$ cat config.mk
export PLATFORM = ihp-sg13g2
export DESIGN_NAME = matrix_seq_ctrl
export DESIGN_NICKNAME = d
export VERILOG_FILES = /design/src/rtl/matrix_ctrl_pkg.sv /design/src/rtl/rise_detect.sv /design/src/rtl/matrix_seq_ctrl.sv
export SDC_FILE = /design/constraint.sdc
export NUM_CORES = 1
export LEC_CHECK = 0
export BUFFER_PORTS_ARGS = -buffer_cell sg13g2_buf_2
export CELL_PAD_IN_SITES_DETAIL_PLACEMENT = 0
export CELL_PAD_IN_SITES_GLOBAL_PLACEMENT = 1
export CORE_MARGIN = 18
export CORE_UTILIZATION = 40
export CTS_CLUSTER_DIAMETER = 80
export CTS_CLUSTER_SIZE = 6
export DETAILED_ROUTE_END_ITERATION = 8
export GPL_ROUTABILITY_DRIVEN = 0
export PLACE_DENSITY = 0.75
export SLEW_MARGIN = 40
export SYNTH_ARGS = -nofsm -noshare
export SYNTH_HDL_FRONTEND = slang
export SYNTH_SLANG_ARGS = --single-unit
$ cat constraint.sdc
create_clock -name clock -period 1.35 [get_ports clock]
set_input_delay 0.0675 -clock clock [delete_from_list [all_inputs] [get_ports clock]]
set_output_delay 0.0675 -clock clock [all_outputs]
set_load 0.01 [all_outputs]
$ cat src/rtl/matrix_ctrl_pkg.sv
// matrix_ctrl_pkg: shared state/operation encodings and matrix geometry for the sequencer
package matrix_ctrl_pkg;
  typedef enum logic [2:0] {S_IDLE, S_LOAD_A, S_LOAD_B, S_START, S_WAIT, S_SHOW, S_ERR} state_t;
  typedef enum logic [1:0] {OP_ADD, OP_SUB, OP_MUL, OP_TRN} op_t;
  localparam int N_ELEM = 4;
  localparam int B_BASE = 4;
endpackage

$ cat src/rtl/rise_detect.sv
// rise_detect: one pulse per rising edge of a synchronized level, suppressed until the level is seen low after reset
module rise_detect (
  input  logic clock,
  input  logic reset,
  input  logic level,
  output logic pulse
);
  logic prev, armed;
  // armed stays low until the level has been low once, so a button held through reset never fires
  always_ff @(posedge clock or posedge reset)
    if (reset) begin
      prev  <= 1'b0;
      armed <= 1'b0;
    end else begin
      prev  <= level;
      armed <= armed | ~level;
    end
  assign pulse = level & ~prev & armed;
endmodule

$ cat src/rtl/matrix_seq_ctrl.sv
// matrix_seq_ctrl: button-driven sequencer that loads operands, launches the datapath and steps through results
module matrix_seq_ctrl
  import matrix_ctrl_pkg::*;
#(
  parameter int DONE_TIMEOUT = 255,
  parameter int ELEM_W       = 8
) (
  input  logic              clock,
  input  logic              reset,
  input  logic [ELEM_W-1:0] data_in,
  input  logic              enter,
  input  logic              sw,
  input  logic [1:0]        operation,
  output logic              wr_en,
  output logic [2:0]        wr_addr,
  output logic [ELEM_W-1:0] wr_data,
  output logic [1:0]        op_out,
  output logic              start,
  input  logic              done,
  input  logic              dp_error,
  output logic [1:0]        rd_addr,
  output logic              finish,
  output logic              error,
  output logic              busy,
  output logic [3:0]        index
);
  localparam int TW = $clog2(DONE_TIMEOUT + 1);
  state_t        state;
  logic [1:0]    cnt;
  logic [TW-1:0] tcnt;
  logic          ev;
  rise_detect u_rise (.clock(clock), .reset(reset), .level(enter), .pulse(ev));
  // single FSM; every output is assigned on the transition so it is valid from the first cycle of the new state
  always_ff @(posedge clock or posedge reset)
    if (reset) begin
      state   <= S_IDLE;
      cnt     <= '0;
      tcnt    <= '0;
      wr_en   <= 1'b0;
      wr_addr <= '0;
      wr_data <= '0;
      op_out  <= '0;
      start   <= 1'b0;
      rd_addr <= '0;
      finish  <= 1'b0;
      error   <= 1'b0;
      busy    <= 1'b0;
      index   <= '0;
    end else begin
      wr_en <= 1'b0;
      start <= 1'b0;
      case (state)
        S_IDLE:
          if (ev) begin
            op_out <= operation;
            cnt    <= '0;
            state  <= S_LOAD_A;
            busy   <= 1'b1;
            index  <= '0;
          end
        S_LOAD_A, S_LOAD_B:
          if (sw) begin
            state <= S_IDLE;
            busy  <= 1'b0;
            index <= '0;
          end else if (ev) begin
            wr_en   <= 1'b1;
            wr_addr <= (state == S_LOAD_B ? 3'(B_BASE) : 3'd0) + {1'b0, cnt};
            wr_data <= data_in;
            if (cnt == 2'(N_ELEM - 1)) begin
              cnt <= '0;
              if (state == S_LOAD_A && op_out != OP_TRN) begin
                state <= S_LOAD_B;
                index <= 4'(B_BASE);
              end else begin
                state <= S_START;
                start <= 1'b1;
                index <= '0;
              end
            end else begin
              cnt   <= cnt + 1'b1;
              index <= index + 1'b1;
            end
          end
        S_START: begin
          state <= S_WAIT;
          tcnt  <= '0;
        end
        S_WAIT:
          if (done) begin
            state   <= dp_error ? S_ERR : S_SHOW;
            error   <= dp_error;
            finish  <= ~dp_error;
            rd_addr <= '0;
            index   <= dp_error ? 4'd0 : 4'd8;
          end else if (tcnt == TW'(DONE_TIMEOUT - 1)) begin
            state <= S_ERR;
            error <= 1'b1;
          end else
            tcnt <= tcnt + 1'b1;
        S_SHOW:
          if (sw || (ev && rd_addr == 2'd3)) begin
            state  <= S_IDLE;
            finish <= 1'b0;
            busy   <= 1'b0;
            index  <= '0;
          end else if (ev) begin
            rd_addr <= rd_addr + 1'b1;
            index   <= index + 1'b1;
          end
        S_ERR:
          if (ev) begin
            state <= S_IDLE;
            error <= 1'b0;
            busy  <= 1'b0;
          end
        default: state <= S_IDLE;
      endcase
    end
endmodule

== After elaboration in Yosys (flattened, before gate mapping) ==
Cells that the tools add are included.
Storage, ports and cells
  input bits: 16
  register bits: 39
  output and inout port bits: 24
  logic and storage cells: 125
Cells by class
  muxes and demuxes: 52
  bitwise gates (word level): 7
  eq/ne operators: 25
  add/subtract/negate cells: 5
  reductions and logical operators: 21
Operators with widths (count)
  $mux 4: 8
  $mux 3: 10
  $ne 2x2->1 const B: 12
  $pmux 3 s6: 1
  $mux 1: 16
  $mux 2: 8
  $mux 8: 2
  $pmux 4 s4: 1
  $pmux 8 s2: 1
  $ne 3x3->1 const B: 4
  $reduce_and 3->1: 4
  $reduce_and 5->1: 2
  $eq 3x3->1 const B: 3
  $add 8x1->8 const B: 1
  $eq 8x8->1 const B: 1
  $pmux 2 s2: 2
  $reduce_and 4->1: 2
  $reduce_bool 2->1: 4
  $reduce_bool 4->1: 2
  $eq 3x2->1 const B: 2
  $reduce_and 6->1: 1
  $add 2x1->2 const B: 2
  $add 4x1->4 const B: 1
  $eq 2x2->1 const B: 2
  other kinds (12): 18

== Depth between registers and ports, before layout ==
Gate-level depths: netlist of run 1.
  depth after elaboration: 7
  gate-level depth with buffers: 7
  gate-level depth less buffers: 5

== By module ==
Synthesis of run 1 repeated with hierarchy kept, for this count alone.
Unflattened totals
  cell total of the unflattened synthesis: 210
  area, all modules: 3663.2 µm²
Modules (own cells, without submodules)
  matrix_seq_ctrl: cells an instance 204, sequential area each 1812.6 µm², area each 3528.9 µm², instances 1
  rise_detect: cells an instance 6, sequential area each 98.0 µm², area each 134.3 µm², instances 1

== Least setup slack after synthesis of run 1 ==
No wires, ideal clock.
  path type: flip-flop to flip-flop
  from: register state[0]
  to: register wr_addr[0]
  buffers on the path: 2
  slack: 241 ps
  stages on the path, launching flop included: 7
  setup time: 122 ps
  arrival: 987 ps
  required time: 1228 ps
  period minus slack after synthesis: 1109 ps
  cell sequence: dfrbpq_1 buf_8 xnor2_1 nor3_2 nor2b_2 buf_8 mux2_1
Between the ends
  word-level cells in the longest chain between the ends: 3
  elaborated cells on any way between the ends: 4
  classes of those cells: eq/ne (2); reduce/logical (2)
RTL lines
  start: declaration: line matrix_seq_ctrl.sv:28  | state_t state;
  start signal: assignment: line matrix_seq_ctrl.sv:91  | state <= dp_error ? S_ERR : S_SHOW;
  $eq 3x2->1 or $eq 3x1->1 (tied branches): line matrix_seq_ctrl.sv:52  | case (state)
  $reduce_or 2->1 (*): line matrix_seq_ctrl.sv:52
  $reduce_and 3->1 (no source line) (*)
  end signal: assignment: line matrix_seq_ctrl.sv:68  | wr_addr <= (state == S_LOAD_B ? 3'(B_BASE) : 3'd0) + {1'b0, cnt};
  end: declaration: line matrix_seq_ctrl.sv:15  | output logic [2:0] wr_addr,
Every way passes the cells marked *; elsewhere a longest branch is shown, timed or not.
A chain may end at the register's enable or synchronous reset.

== Worst setup path after layout of run 1 ==
  from: register state[1]
  to: register index[1]
Between the ends
  word-level cells in the longest chain between the ends: 4
  elaborated cells on any way between the ends: 13
  classes of those cells: eq/ne (8); mux (1); reduce/logical (4)
RTL lines
  $eq 3x2->1 or $eq 3x1->1 (tied branches): line matrix_seq_ctrl.sv:52
  $reduce_or 2->1: line matrix_seq_ctrl.sv:52
  $ne 3x3->1 (no source line) or $reduce_bool 4->1 (tied branches)
  $reduce_and 5->1 (no source line)
  end signal: assignment: line matrix_seq_ctrl.sv:74  | index <= 4'(B_BASE);
  end signal: assignment: line matrix_seq_ctrl.sv:82  | index <= index + 1'b1;
  end signal: assignment: line matrix_seq_ctrl.sv:95  | index <= dp_error ? 4'd0 : 4'd8;
  end: declaration: line matrix_seq_ctrl.sv:25  | output logic [3:0] index
Several ways; a longest one is shown, not always the timed one.

==> results of run 1 <==
==> worst register-to-register path, stage delays in order (launching register included) <==
cell and delay, ns:
sg13g2_dfrbpq_1 0.24, sg13g2_buf_1 0.13, sg13g2_nand3b_1 0.17, sg13g2_nor2_1 0.12
sg13g2_a22oi_1 0.09, sg13g2_buf_2 0.13, sg13g2_nor4_1 0.15, sg13g2_a21o_1 0.10
==> metrics by stage <==
stage / hold WS (ns) / instance area (um^2) / setup WS [ns] / power (uW)
finish: 0.0316 / 4290 / 0.110 / 4000
global route: 0.00536 / 4290 / 0.000977 / 4260
CTS: 0.0190 / 4290 / 0.123 / 4030
detailed placement: 0.172 / 4140 / 0.168 / 3520
global placement: 0.172 / 4140 / 0.164 / 3520
floorplan: 0.0997 / 3710 / 0.241 / 3100
==> sequential cells by signal (all words and copies together) (netlist names), 2 cells and up <==
register,cells
tcnt,8
rd_addr,2
op_out,2
state,3
index,4
wr_addr,3
cnt,2
wr_data,8
==> path summary, 6_finish.rpt <==
kind / start / end / slack, ns / cells past startpoint
max: state[1] / index[1] / 0.11 / 7
min: operation[0] / op_out[0] / 0.03 / 2
max reg2reg: state[1] / index[1] / 0.11 / 7
min reg2reg: u_rise.armed / u_rise.armed / 0.29 / 1
max in group asynchronous: reset / tcnt[3] / 0.81 / 4
min in group asynchronous: reset / index[1] / 0.19 / 2
==> cell families after synthesis <==
group / count (synthesis)
XOR/XNOR: 5
flip-flops: 39
buffers and inverters: 24
AO/OA/AOI/OAI: 46
multiplexers: 15
AND/OR/NAND/NOR: 82
==> repair_timing <==
item | 4_1_cts | 5_1_grt
hold endpoints to repair | 2 | 0
resized for setup | 0 | 0
hold buffers | 1 | 0
==> power breakdown <==
part           total (uW)  switching [uW]  internal (uW)
logic                1230             632            595
registers            2280             194           2080
clock network         498             251            246
total                4000            1080           2920
==> layout make-up <==
| class | count | area share, % |
|---|---|---|
| Sequential cell | 39 | 44.5 |
| Clock buffer | 9 | 3.04 |
| Timing Repair Buffer | 68 | 13.6 |
| Multi-Input combinational cell | 148 | 37.0 |
| Clock inverter | 1 | 0.127 |
| Inverter | 14 | 1.77 |
==> routing by layer <==
layer | wire length (um) | vias up | GRT usage, %
Metal4 | 184 | 0 | 0.298
Metal2 | 3370 | 761 | 13.5
Metal3 | 2970 | 31 | 8.37
Metal1 | - | 915 | -
Metal5 | 0 | - | 0
==> synthesized netlist by cell type (all sizes together) <==
master | n | share of area, %
dfrbpq | 39 | 52
o21ai | 22 | 5.4
a21oi | 15 | 3.7
mux2 | 15 | 7.3
inv | 14 | 2.1
nor2 | 14 | 2.7
nor3 | 12 | 3.3
buf | 10 | 3.6
nand2 | 10 | 2.0
nand2b | 9 | 2.3
a21o | 5 | 1.7
nand4 | 5 | 1.5
nor2b | 5 | 1.3
or3 | 5 | 1.7
nand3 | 4 | 0.98
nand3b | 4 | 1.4
nor4 | 4 | 1.2
a22oi | 3 | 0.88
and2 | 3 | 0.73
xor2 | 3 | 1.2
and3 | 2 | 0.69
and4 | 2 | 0.78
or2 | 2 | 0.49
xnor2 | 2 | 0.78
a221oi | 1 | 0.39
or4 | 1 | 0.39
==> results.md, run 1 <==
- Of all nets on the critical path, the largest fanout is 8.
- The tool flagged a number of max-cap violations equal to 0.
- Leaving out fill and tap cells, the most frequent cell in the layout is sg13g2_buf_2.
- Setup violations remaining at the end of the flow were counted as 0.
- After detailed routing, the number of remaining DRC violations is 0.
- The count of nets after finishing is 296.
- The post-synthesis compound-gate area fraction is 12.0%.
- Summed over all cells, the static leakage comes to 0.317 uW.
- The required time of the critical path is 1.46 ns.
- The cell family contributing the most delay on the critical path is simple AND/OR/NAND/NOR gates.
- The overall die height is 132 um.
- The worst pin sits at a relative slew slack of 89.2%.
- The clock passes through at most 2 buffers.
- The number of sinks driven by the clock tree is 39.
- The detailed router's first-iteration violation count is 79.
- After detailed placement, the design holds a cell count of 268.
- The number of max-fanout violations in the final report was 0.
- The number of I/O pins is 40.
- The flow ran to the end, and the final reports show no timing, DRC or antenna violations.
- The largest clock skew in the final design is 0.00676 ns.
- The inserted tap cell count is 0.
- STA classifies the critical path endpoint as a flip-flop.
- The worst setup path category is reg -> reg.
- The first global-routing pass estimated 10300 um of wire.
- The die is 132 um wide.
- The routed wire length per instance is 23.4 um.
- The cell area that synthesis handed to floorplanning was 3710 um^2.
- The launching element type of the critical path is a flip-flop.
- After Yosys synthesis, and, or, nand and nor cells account for 21.5% of the synthesized area.
- The routed layout has 1707 vias.
- For this run, the number of Yosys warnings is 1.
- TritonCTS built the clock tree.
- The arrival time of data at the critical path endpoint is 1.35 ns.
- The total core area is 9070 um^2.
- The residual antenna-violating net count after detailed routing is 0.
- The number of nets in the synthesized netlist is 227.
- The final-report hold violation count is 0.
- The worst voltage drop across the vdd grid is 6.05 mV.
- The area growth from synthesis to layout is 15.9%.
- The count of inserted antenna diode cells is 0.
- The filler cell count is 550.
- The number of H-tree levels is 3.
- Together, buffers and inverters on the worst path number 2.
- The number of rows created at floorplan is 25.
- The register clock-pin slew on the reported worst setup and hold paths is 0.04 ns.
- The worst hold path belongs to the class in -> reg.
- The post-synthesis share of cell area spent on xor and xnor gates is 1.96%.
- The number of max-slew violations in the final report is 0.
- Counting distinct cell types in the post-synthesis netlist gives 32.
- In the layout the commonest cells are 45 x sg13g2_buf_2, 39 x sg13g2_dfrbpq_1, 22 x sg13g2_o21ai_1, 22 x sg13g2_buf_1.
- For this run the aggregate overflow at the end of global routing stands at 0.
- The total negative setup slack is 0 ns.
- The total routed wirelength is 6520 um.
- The main combinational cell family by area after synthesis is simple AND/OR/NAND/NOR gates.
- The length of the first detailed-routing pass in iterations is 4.
- Once the clock tree was built, the setup fixing pass inserted 0 buffers.
- The critical path goes through buf_1 -> nand3b_1 -> nor2_1 -> a22oi_1 -> buf_2 -> nor4_1 -> a21o_1.
- Clock latency on the worst-skew pair, taken at its later pin, is 0.23 ns.
- The number of antenna violations at the first check in global routing is 0.
- The share of the core filled with cells in the final layout is 47.3%.
- The multi-input combinational cell area is 1590 um^2.
- Clock tree synthesis selected as its root buffer the cell sg13g2_buf_4.
- Detailed placement ended at an HPWL of 5010 um.
- The post-layout minimum cycle time is 1.24 ns.
- Power spread over the standard cell area amounts to 932 nW/um^2.
- Each instance of the synthesized netlist takes up on average 17.6 um^2.
- The floorplan step defined a die boundary enclosing 17500 um^2.
- The sequential cell area fraction in the yosys report is 51.5%.
- In this run the tool buffered the top-level ports with 39 buffer cells.
- The total routing usage reported by global routing is 5.38%.
- Timing would allow up to 806 MHz.
- Of the available clock period, the critical path in the final layout requires 91.9%.
- The actual transition at the worst max-transition pin is 0.270 ns.
- The number of global-route vias before repair is 1710.
- The synthesized netlist cell count is 211.
- Counting flops and latches in the post-synthesis netlist gives 39.
- The via-per-instance ratio is 6.12.
- The finished layout holds 279 standard cells, fillers aside.
- The number of clock buffers inserted by TritonCTS is 9.
- The ratio of cells with drive above 1 in the final layout is 20.8%.
- In the synthesized netlist, mux cells make up 7.34% of the area.
- The maximum number of pins on one net before global-route repair is 9.
- In this design, the stage delay of the slowest critical-path cell is 0.24 ns.
- Setup repair after global routing left no endpoint under its margin.
- The storage element area is 1910 um^2.
- The cell with the biggest individual delay on the critical path is sg13g2_dfrbpq_1.
- The initial utilization of the core area, before any placement, comes to 40.9%.
No activity file was read; power rests on OpenSTA's default activity.
==> run 2, diff against run 1 <==
Settings changed: SYNTH_HIERARCHICAL set to 1.
==> run 2 against run 1 <==
Critical path depth grew 1. First-iteration DRC count grew 28%. Utilization is essentially flat. Sequential cell count is the same. Largest power group unchanged. Via count shrank 4.4%. Critical endpoint is now wr_data[6]. Highest routed layer unchanged. Sequential power is essentially flat. Routed wire length grew 2.0%. Synthesized cell count shrank 0.47%. Power shrank 3.0%.
==> results.md, run 2 <==
- The number of buffers added on ports was 39 (unchanged).
- The primary flip-flop cell chosen by synthesis mapping is sg13g2_dfrbpq_1.
- The worst max-slew margin expressed relative to the limit was 88.2% (-1.0 points).
- The peak fanout along the critical path is 8 (unchanged).
- The number of distinct library cells after synthesis is 33 (+3.1%).
- The number of I/O pins was 40 (unchanged).
- The initial cell density of the core is 40.8% (-0.072 points).
- The number of max-slew violations in the final report is 0 (unchanged).
- The floorplan die area came to 17300 um^2 (-0.85%).
- The count of inserted antenna diode cells is 0 (unchanged).
- The final clock period utilization by the worst path is 91.6% (-0.29 points).
- The total negative setup slack is 0 ns (unchanged).
- The buffer and inverter count on the worst path is 3 (+1).
- The synthesized flop and latch total is 39 (unchanged).
- The cell with the biggest individual delay on the critical path is sg13g2_dlygate4sd3_1.
- The register clock-pin slew on the reported worst setup and hold paths is 0.04 ns (about the same).
- The total routed wirelength is 6650 um (+2.0%).
- The residual antenna-violating net count after detailed routing was 0 (unchanged).
- The final-report hold violation count is 0 (unchanged).
- Clock tree synthesis selected as its root buffer the cell sg13g2_buf_4.
- The critical path goes through dlygate4sd3_1 -> buf_2 -> nand2_2 -> nor2_2 -> nand2_1 -> nor3_2 -> buf_8 -> mux2_1.
- Routed signal wires occupy layers up through Metal4.
- The storage element area came to 1910 um^2 (unchanged).
- The clock insertion delay at the later pin of the skew report came to 0.23 ns (about the same).
- The number of nets produced by synthesis came to 226 (-0.44%).
- The via-per-instance ratio is 5.96 (-2.6%).
- The cell family with the largest share of critical-path delay is buffers and inverters.
- The detailed router's first-iteration violation count is 101 (+28%).
- The detailed-routing wirelength on Metal2 was 3590 um (+6.8%).
- Sorting the synthesized cells by area gives the leading types as sg13g2_dfrbpq_1 52%, sg13g2_mux2_1 7.4%, sg13g2_o21ai_1 4.7%, sg13g2_nor2_1 4.4%, sg13g2_nand3_1 3.2%.
- The worst voltage drop across the vdd grid came to 4.28 mV (-29%).
- The largest clock skew in the final design is 0.00540 ns (-0.00136 ns).
- The filler cell count is 554 (+0.73%).
- sg13g2_dfrbpq_1 is the most common cell in the netlist.
- The required time of the critical path is 1.46 ns (about the same).
- The post-layout minimum cycle time came to 1.24 ns (-0.00386 ns).
- The worst setup path category is in -> reg.
- The area share of the largest cell type after synthesis is 52.2% (+0.61 points).
- The count of nets after finishing is 291 (-1.7%).
- The synthesized netlist cell count is 210 (-0.47%).
- The total leakage power is 0.312 uW (-1.5%).
- Setup repair after global routing left no endpoint under its margin.
- The maximum number of pins on one net before global-route repair came to 9 (unchanged).
- The number of warnings reported in the yosys synthesis log is 4 (+3).
- The sequential cell area fraction in the yosys report is 52.2% (+0.61 points).
- The number of sinks driven by the clock tree came to 39 (unchanged).
- The half-perimeter wire length after placement is 5120 um (+2.1%).
- The detailed-route DRC error count was 0 (unchanged).
- The sum of internal, switching and leakage power is 3880 uW (-3.0%).
- The length of the first detailed-routing pass in iterations was 4 (unchanged).
- The global-route wire length before repair came to 10600 um (+3.1%).
- The combined area of all synthesized cells is 3660 um^2 (-1.2%).
- The number of max-fanout violations in the final report is 0 (unchanged).
- The floorplan die width was 132 um (-0.43%).
- The actual transition at the worst max-transition pin was 0.295 ns (+0.0250 ns).
- The average cell area after synthesis was 17.4 um^2 (-0.70%).
- The worst setup path is captured at a flip-flop.
- The CTS tree is done.
- The commonest cells after synthesis are 39 x sg13g2_dfrbpq_1, 22 x sg13g2_nor2_1, 19 x sg13g2_o21ai_1, 16 x sg13g2_inv_1, 15 x sg13g2_mux2_1.
- The number of antenna violations at the first check in global routing is 0 (unchanged).
- The number of maximum-capacitance constraint violations is 0 (unchanged).
- In this run the worst hold path is classified as in -> reg.
- The post-synthesis share of cell area spent on xor and xnor gates is 2.38% (+0.42 points).
- The number of rows created at floorplan is 25 (unchanged).
- The longest individual stage delay on the worst path is 0.34 ns (+0.10 ns).
- The number of H-tree levels is 3 (unchanged).
- The sum of Metal3 wire segment lengths after detailed routing is 2950 um (-0.67%).
- The number of global-route vias before repair is 1708 (-0.12%).
- The largest registers in the layout are tcnt (8), wr_data (8), index (4).
- The post-synthesis compound-gate area fraction is 11.0% (-1.0 points).
- The number of buffers on the longest clock path was 2 (unchanged).
- Summed over all instances, the cell type with the most area after synthesis is sg13g2_dfrbpq_1.
- The arrival time of data at the critical path endpoint is 1.34 ns (about the same).
- The main combinational cell family by area after synthesis is simple AND/OR/NAND/NOR gates.
- The ratio of cells with drive above 1 in the final layout is 21.2% (+0.38 points).
- The routed length on Metal4 is 104 um (-43%).
- The number of setup violations in the final report is 0 (unchanged).
- The inserted tap cell count was 0 (unchanged).
- STA classifies the critical path startpoint as an input pin.
- The maximum clock frequency was 809 MHz (+0.31%).
- The total core area came to 8980 um^2 (-1.0%).
- The fraction of synthesized area in multiplexers is 7.43% (+0.087 points).
- The multi-input combinational cell area is 1560 um^2 (-1.7%).
- The area growth from synthesis to layout came to 15.9% (about the same).
- The total congestion overflow is 0 (unchanged).
- The post-CTS setup-driven buffer insertion count is 0 (unchanged).
- The areal power density over the cells came to 913 nW/um^2 (-2.0%).
- The flow ran to the end, and the final reports show no timing, DRC or antenna violations.
- The top cell types in the final layout, fill and taps aside, are 39 x sg13g2_dfrbpq_1, 39 x sg13g2_buf_2, 22 x sg13g2_nor2_1, 22 x sg13g2_buf_1, 19 x sg13g2_o21ai_1.
- The routed wire length per instance is 24.3 um (+3.8%).
- The synthesized-area fraction occupied by and/or/nand/nor cells is 21.8% (+0.30 points).
- The vias after detailed routing is 1632 (-4.4%).
- The number of clock buffers inserted by TritonCTS was 9 (unchanged).
- The overall die height was 132 um (-0.43%).
- The total routing usage reported by global routing is 5.56% (+0.19 points).
run 2: cell types whose count changed after synthesis, moves of 3 or more:
cell and change:
sg13g2_nand3_1 +9, sg13g2_nor2_1 +8, sg13g2_nor3_1 -3, sg13g2_a21oi_1 -4
sg13g2_or3_1 -3, sg13g2_o21ai_1 -3, sg13g2_nand2b_1 -6
run 2: timing repair:
| action | 4_1_cts | 5_1_grt |
|---|---|---|
| hold buffers | 1 | 0 |
| resized for setup | 0 | 0 |
| hold endpoints to repair | 2 | 0 |
run 2: metrics by stage:
step           setup WS (ns)  cell area (um^2)  hold WS (ns)  util, %  instances
5_1_grt               0.0134              4250      0.000862     47.3        274
4_1_cts                0.114              4250        0.0172     47.3        274
3_3_place_gp           0.166              4100         0.177     45.6        263
6_report               0.114              4250        0.0284     47.3        274
2_1_floorplan          0.259              3660        0.0997        -        210
3_5_place_dp           0.123              4100         0.182     45.6        263
run 2: layout make-up:
class                           count  share of cell area, %
Clock inverter                      1                  0.128
Sequential cell                    39                   45.0
Clock buffer                        9                   3.08
Timing Repair Buffer               63                   13.0
Multi-Input combinational cell    146                   36.7
Inverter                           16                   2.05
run 2: path summary, 6_finish.rpt:
path                               from           end  slack [ns]  depth (start not counted)
setup / recovery                  enter    wr_data[6]        0.11                          8
hold / removal             operation[1]     op_out[1]        0.03                          2
setup reg to reg               state[1]      state[0]        0.12                          5
hold reg to reg            u_rise/armed  u_rise/armed        0.30                          1
max in group asynchronous         reset      index[1]        0.85                          3
min in group asynchronous         reset   u_rise/prev        0.06                          2
run 2: cell families after synthesis:
kind of cell           Yosys count
multiplexers                    15
flip-flops                      39
AND/OR/NAND/NOR                 85
XOR/XNOR                         6
AO/OA/AOI/OAI                   40
buffers and inverters           25
run 2: layer usage:
metal	track usage [%]	vias up
Metal5	0	-
Metal4	0	0
Metal3	8.37	14
Metal2	14.7	727
Metal1	-	891
run 2: report_power, final:
part	total, uW	switching [uW]	internal [uW]
logic	1130	588	540
registers	2250	175	2070
clock network	505	258	246
==> run 3, diff against run 2 <==
Settings changed: CORE_UTILIZATION 40 to 30, PLACE_DENSITY 0.75 to not set, PLACE_DENSITY_LB_ADDON set to 0.05.
==> run 3 against run 2 <==
Via count up 3.5%. First-iteration DRC count fell by 22%. Sequential share of layout area decreased by 1.0 points. Utilization decreased by 9.9 points. Count of clock-buffer cells in the layout is the same. Sequential cell count stayed put. Clock power is 3% higher.
==> results.md, run 3 (synthesis gave the netlist of run 2 again) <==
- The buffer and inverter count on the worst path was 2 (-1).
- The part of the power in registers came to 56.9% (-1.0 points).
- The sum of internal, switching and leakage power is 3940 uW (+1.7%).
- The length of the first detailed-routing pass in iterations is 4 (unchanged).
- The origin of the worst min-delay path is data_in[6].
- The total congestion overflow was 0 (unchanged).
- The actual transition at the worst max-transition pin was 0.342 ns (+0.0468 ns).
- The total routed wirelength is 7180 um (+8.0%).
- The worst max-slew margin expressed relative to the limit came to 86.4% (-1.9 points).
- The number of setup violations in the final report came to 0 (unchanged).
- The part of the total power dissipated in the clock network came to 13.1% (about the same).
- The residual antenna-violating net count after detailed routing is 0 (unchanged).
- The detailed-route DRC error count was 0 (unchanged).
- The final clock period utilization by the worst path is 94.6% (+3.1 points).
- The number of sinks driven by the clock tree is 39 (unchanged).
- The number of rows created at floorplan is 28 (+12%).
- The number of max-slew violations in the final report came to 0 (unchanged).
- The floorplan die area is 21500 um^2 (+24%).
- The areal power density over the cells came to 908 nW/um^2 (-0.64%).
- The number of buffers added on ports was 39 (unchanged).
- The initial cell density of the core is 31.5% (-9.3 points).
- The most frequent standard cell in the layout excluding fill and tap cells is sg13g2_buf_2.
- The number of max-fanout violations in the final report is 0 (unchanged).
- The filler cell count is 769 (+39%).
- The number of cells on the worst reg-to-reg path is 7 (+2).
- The ratio of cells with drive above 1 in the final layout came to 22.0% (+0.82 points).
- The maximum number of pins on one net before global-route repair is 9 (unchanged).
- The peak fanout along the critical path was 7 (-1).
- The overall die height is 147 um (+11%).
- The required time of the critical path is 1.47 ns (about the same).
- The number of stages on the worst hold path is 2 (unchanged).
- The number of I/O pins was 40 (unchanged).
- The number of antenna violations at the first check in global routing came to 0 (unchanged).
- The largest individual stage delay along the critical path comes from the cell sg13g2_dlygate4sd3_1.
- STA classifies the critical path startpoint as an input pin.
- The vias after detailed routing is 1689 (+3.5%).
- Among the stages of the critical path, the cell type that occurs most often is sg13g2_nand3_1.
- The largest clock skew in the final design was 0.00641 ns (+0.00100 ns).
- The internal reg-to-reg setup slack came to 0.12 ns (about the same).
- In the final layout, the registers with the most flip-flops are tcnt (8), wr_data (8), index (4).
- The area growth from synthesis to layout is 18.6%.
- Traced cell by cell, the critical path runs through dlygate4sd3_1 -> buf_2 -> nand2_2 -> nor2_2 -> nand3_1 -> nand3_1 -> a21oi_2 -> nor3_2 -> mux2_1.
- The path class of the lowest-slack min-delay path is in -> reg.
- The number of global-route vias before repair is 1799 (+5.3%).
- TritonCTS built the clock tree.
- The count of nets after finishing is 299 (+2.7%).
- The switching portion of total power is 26.7% (+0.38 points).
- The post-layout minimum cycle time was 1.28 ns (+0.0412 ns).
- The via-per-instance ratio is 5.99 (+0.56%).
- The arrival time of data at the critical path endpoint is 1.40 ns (+0.06 ns).
- The total negative setup slack is 0 ns (unchanged).
- The number of clock buffers inserted by TritonCTS is 9 (unchanged).
- The end point of the most critical hold path is wr_data[6].
- The inserted tap cell count is 0 (unchanged).
- The total core area is 11600 um^2 (+30%).
- The maximum clock frequency came to 783 MHz (-3.2%).
- The clock insertion delay at the later pin of the skew report was 0.23 ns (about the same).
- The floorplan die width is 147 um (+11%).
- The total leakage power came to 0.470 uW (+51%).
- The global-route wire length before repair is 11300 um (+7.1%).
- The worst setup path category is in -> reg.
- The detailed router's first-iteration violation count is 79 (-22%).
- The final-report hold violation count was 0 (unchanged).
- The longest individual stage delay on the worst path is 0.34 ns (about the same).
- The library cells used most frequently in the layout, excluding fill and tap cells, are 42 x sg13g2_buf_2, 39 x sg13g2_dfrbpq_1, 24 x sg13g2_buf_1, 22 x sg13g2_nor2_1, 19 x sg13g2_o21ai_1.
- The half-perimeter wire length after placement is 5480 um (+7.0%).
- The count of inserted antenna diode cells is 0 (unchanged).
- The flow ran to the end, and the final reports show no timing, DRC or antenna violations.
- The cell chosen for the clock root is sg13g2_buf_4.
- The total routing usage reported by global routing was 4.80% (-0.76 points).
- The worst register-to-register path ends at index[2].
- The number of H-tree levels is 3 (unchanged).
- The cell family with the largest share of critical-path delay is simple AND/OR/NAND/NOR gates.
- The worst setup path is captured at a flip-flop.
- The number of buffers on the longest clock path was 2 (unchanged).
- The startpoint of the worst register-to-register path is state[1].
- The reported net switching power is 1050 uW (+3.1%).
- The number of maximum-capacitance constraint violations is 0 (unchanged).
- The design internal power is 2890 uW (+1.1%).
- The worst voltage drop across the vdd grid is 6.36 mV (+48%).
- The register clock-pin slew on the reported worst setup and hold paths is 0.05 ns (about the same).
- The routed wire length per instance came to 25.5 um (+4.9%).
- The combinational fraction of design power is 30.0% (+0.9 points).
==> run 3: cell types whose count changed in the layout (fill, tap and decap cells not counted) <==
cell and change:
sg13g2_buf_1 +2, sg13g2_buf_2 +3, sg13g2_buf_8 +1, sg13g2_dlygate4sd3_1 +2
==> run 3: what timing repair did <==
item / CTS / global route
setup endpoints to repair: 0 / 2
hold buffers: 1 / 2
setup buffers: 0 / 7
gates resized for setup: 0 / 0
endpoints found under the hold margin: 2 / 2
==> run 3: layout make-up <==
cell class / count / area, um^2 / share of cell area (%)
inverter: 16 / 87.1 / 2.00
clock inverter: 1 / 5.44 / 0.125
sequential: 39 / 1910 / 44.0
timing repair buffer: 71 / 651 / 15.0
clock buffer: 9 / 131 / 3.01
multi-input combinational: 146 / 1560 / 35.9
==> run 3: worst max-delay path by stage <==
| stage | slack [ns] | cells after the start | to | from |
|---|---|---|---|---|
| finish | 0.07 | 9 | state[1] | enter |
| global route | -0.005 | 9 | state[1] | enter |
| CTS | 0.05 | 9 | state[1] | enter |
| detailed placement | 0.1 | 5 | state[1] | state[1] |
| global placement | 0.08 | 5 | state[1] | state[1] |
| floorplan | 0.26 | 5 | state[0] | tcnt[3] |
==> run 3: power by group through the flow <==
stage | sequential, uW | clock [uW] | combinational, uW
floorplan | 2280 | 0 | 720
global placement | 2270 | 0 | 1170
detailed placement | 2270 | 0 | 1150
CTS | 2250 | 540 | 1160
global route | 2290 | 585 | 1320
finish | 2240 | 518 | 1180
==> run 3: through the flow <==
| step | instances | area, um^2 | hold WS (ns) | utilization, % | setup slack [ns] |
|---|---|---|---|---|---|
| after global placement | 262 | 4110 | 0.179 | 35.3 | 0.0841 |
| final | 282 | 4350 | 0.0255 | 37.4 | 0.0726 |
| after floorplan | 210 | 3660 | 0.0997 | - | 0.259 |
| after CTS | 273 | 4260 | 0.0135 | 36.6 | 0.0536 |
| after detailed placement | 262 | 4110 | 0.180 | 35.3 | 0.0985 |
| after global routing | 282 | 4350 | 0.000949 | 37.4 | -0.00458 |
==> run 3: metal layers <==
metal	GRT usage, %	wire length [um]	vias to the layer above
Metal5	0	0	-
Metal4	0	10	0
Metal3	8.28	3440	6
Metal2	11.3	3740	772
Metal1	-	-	911
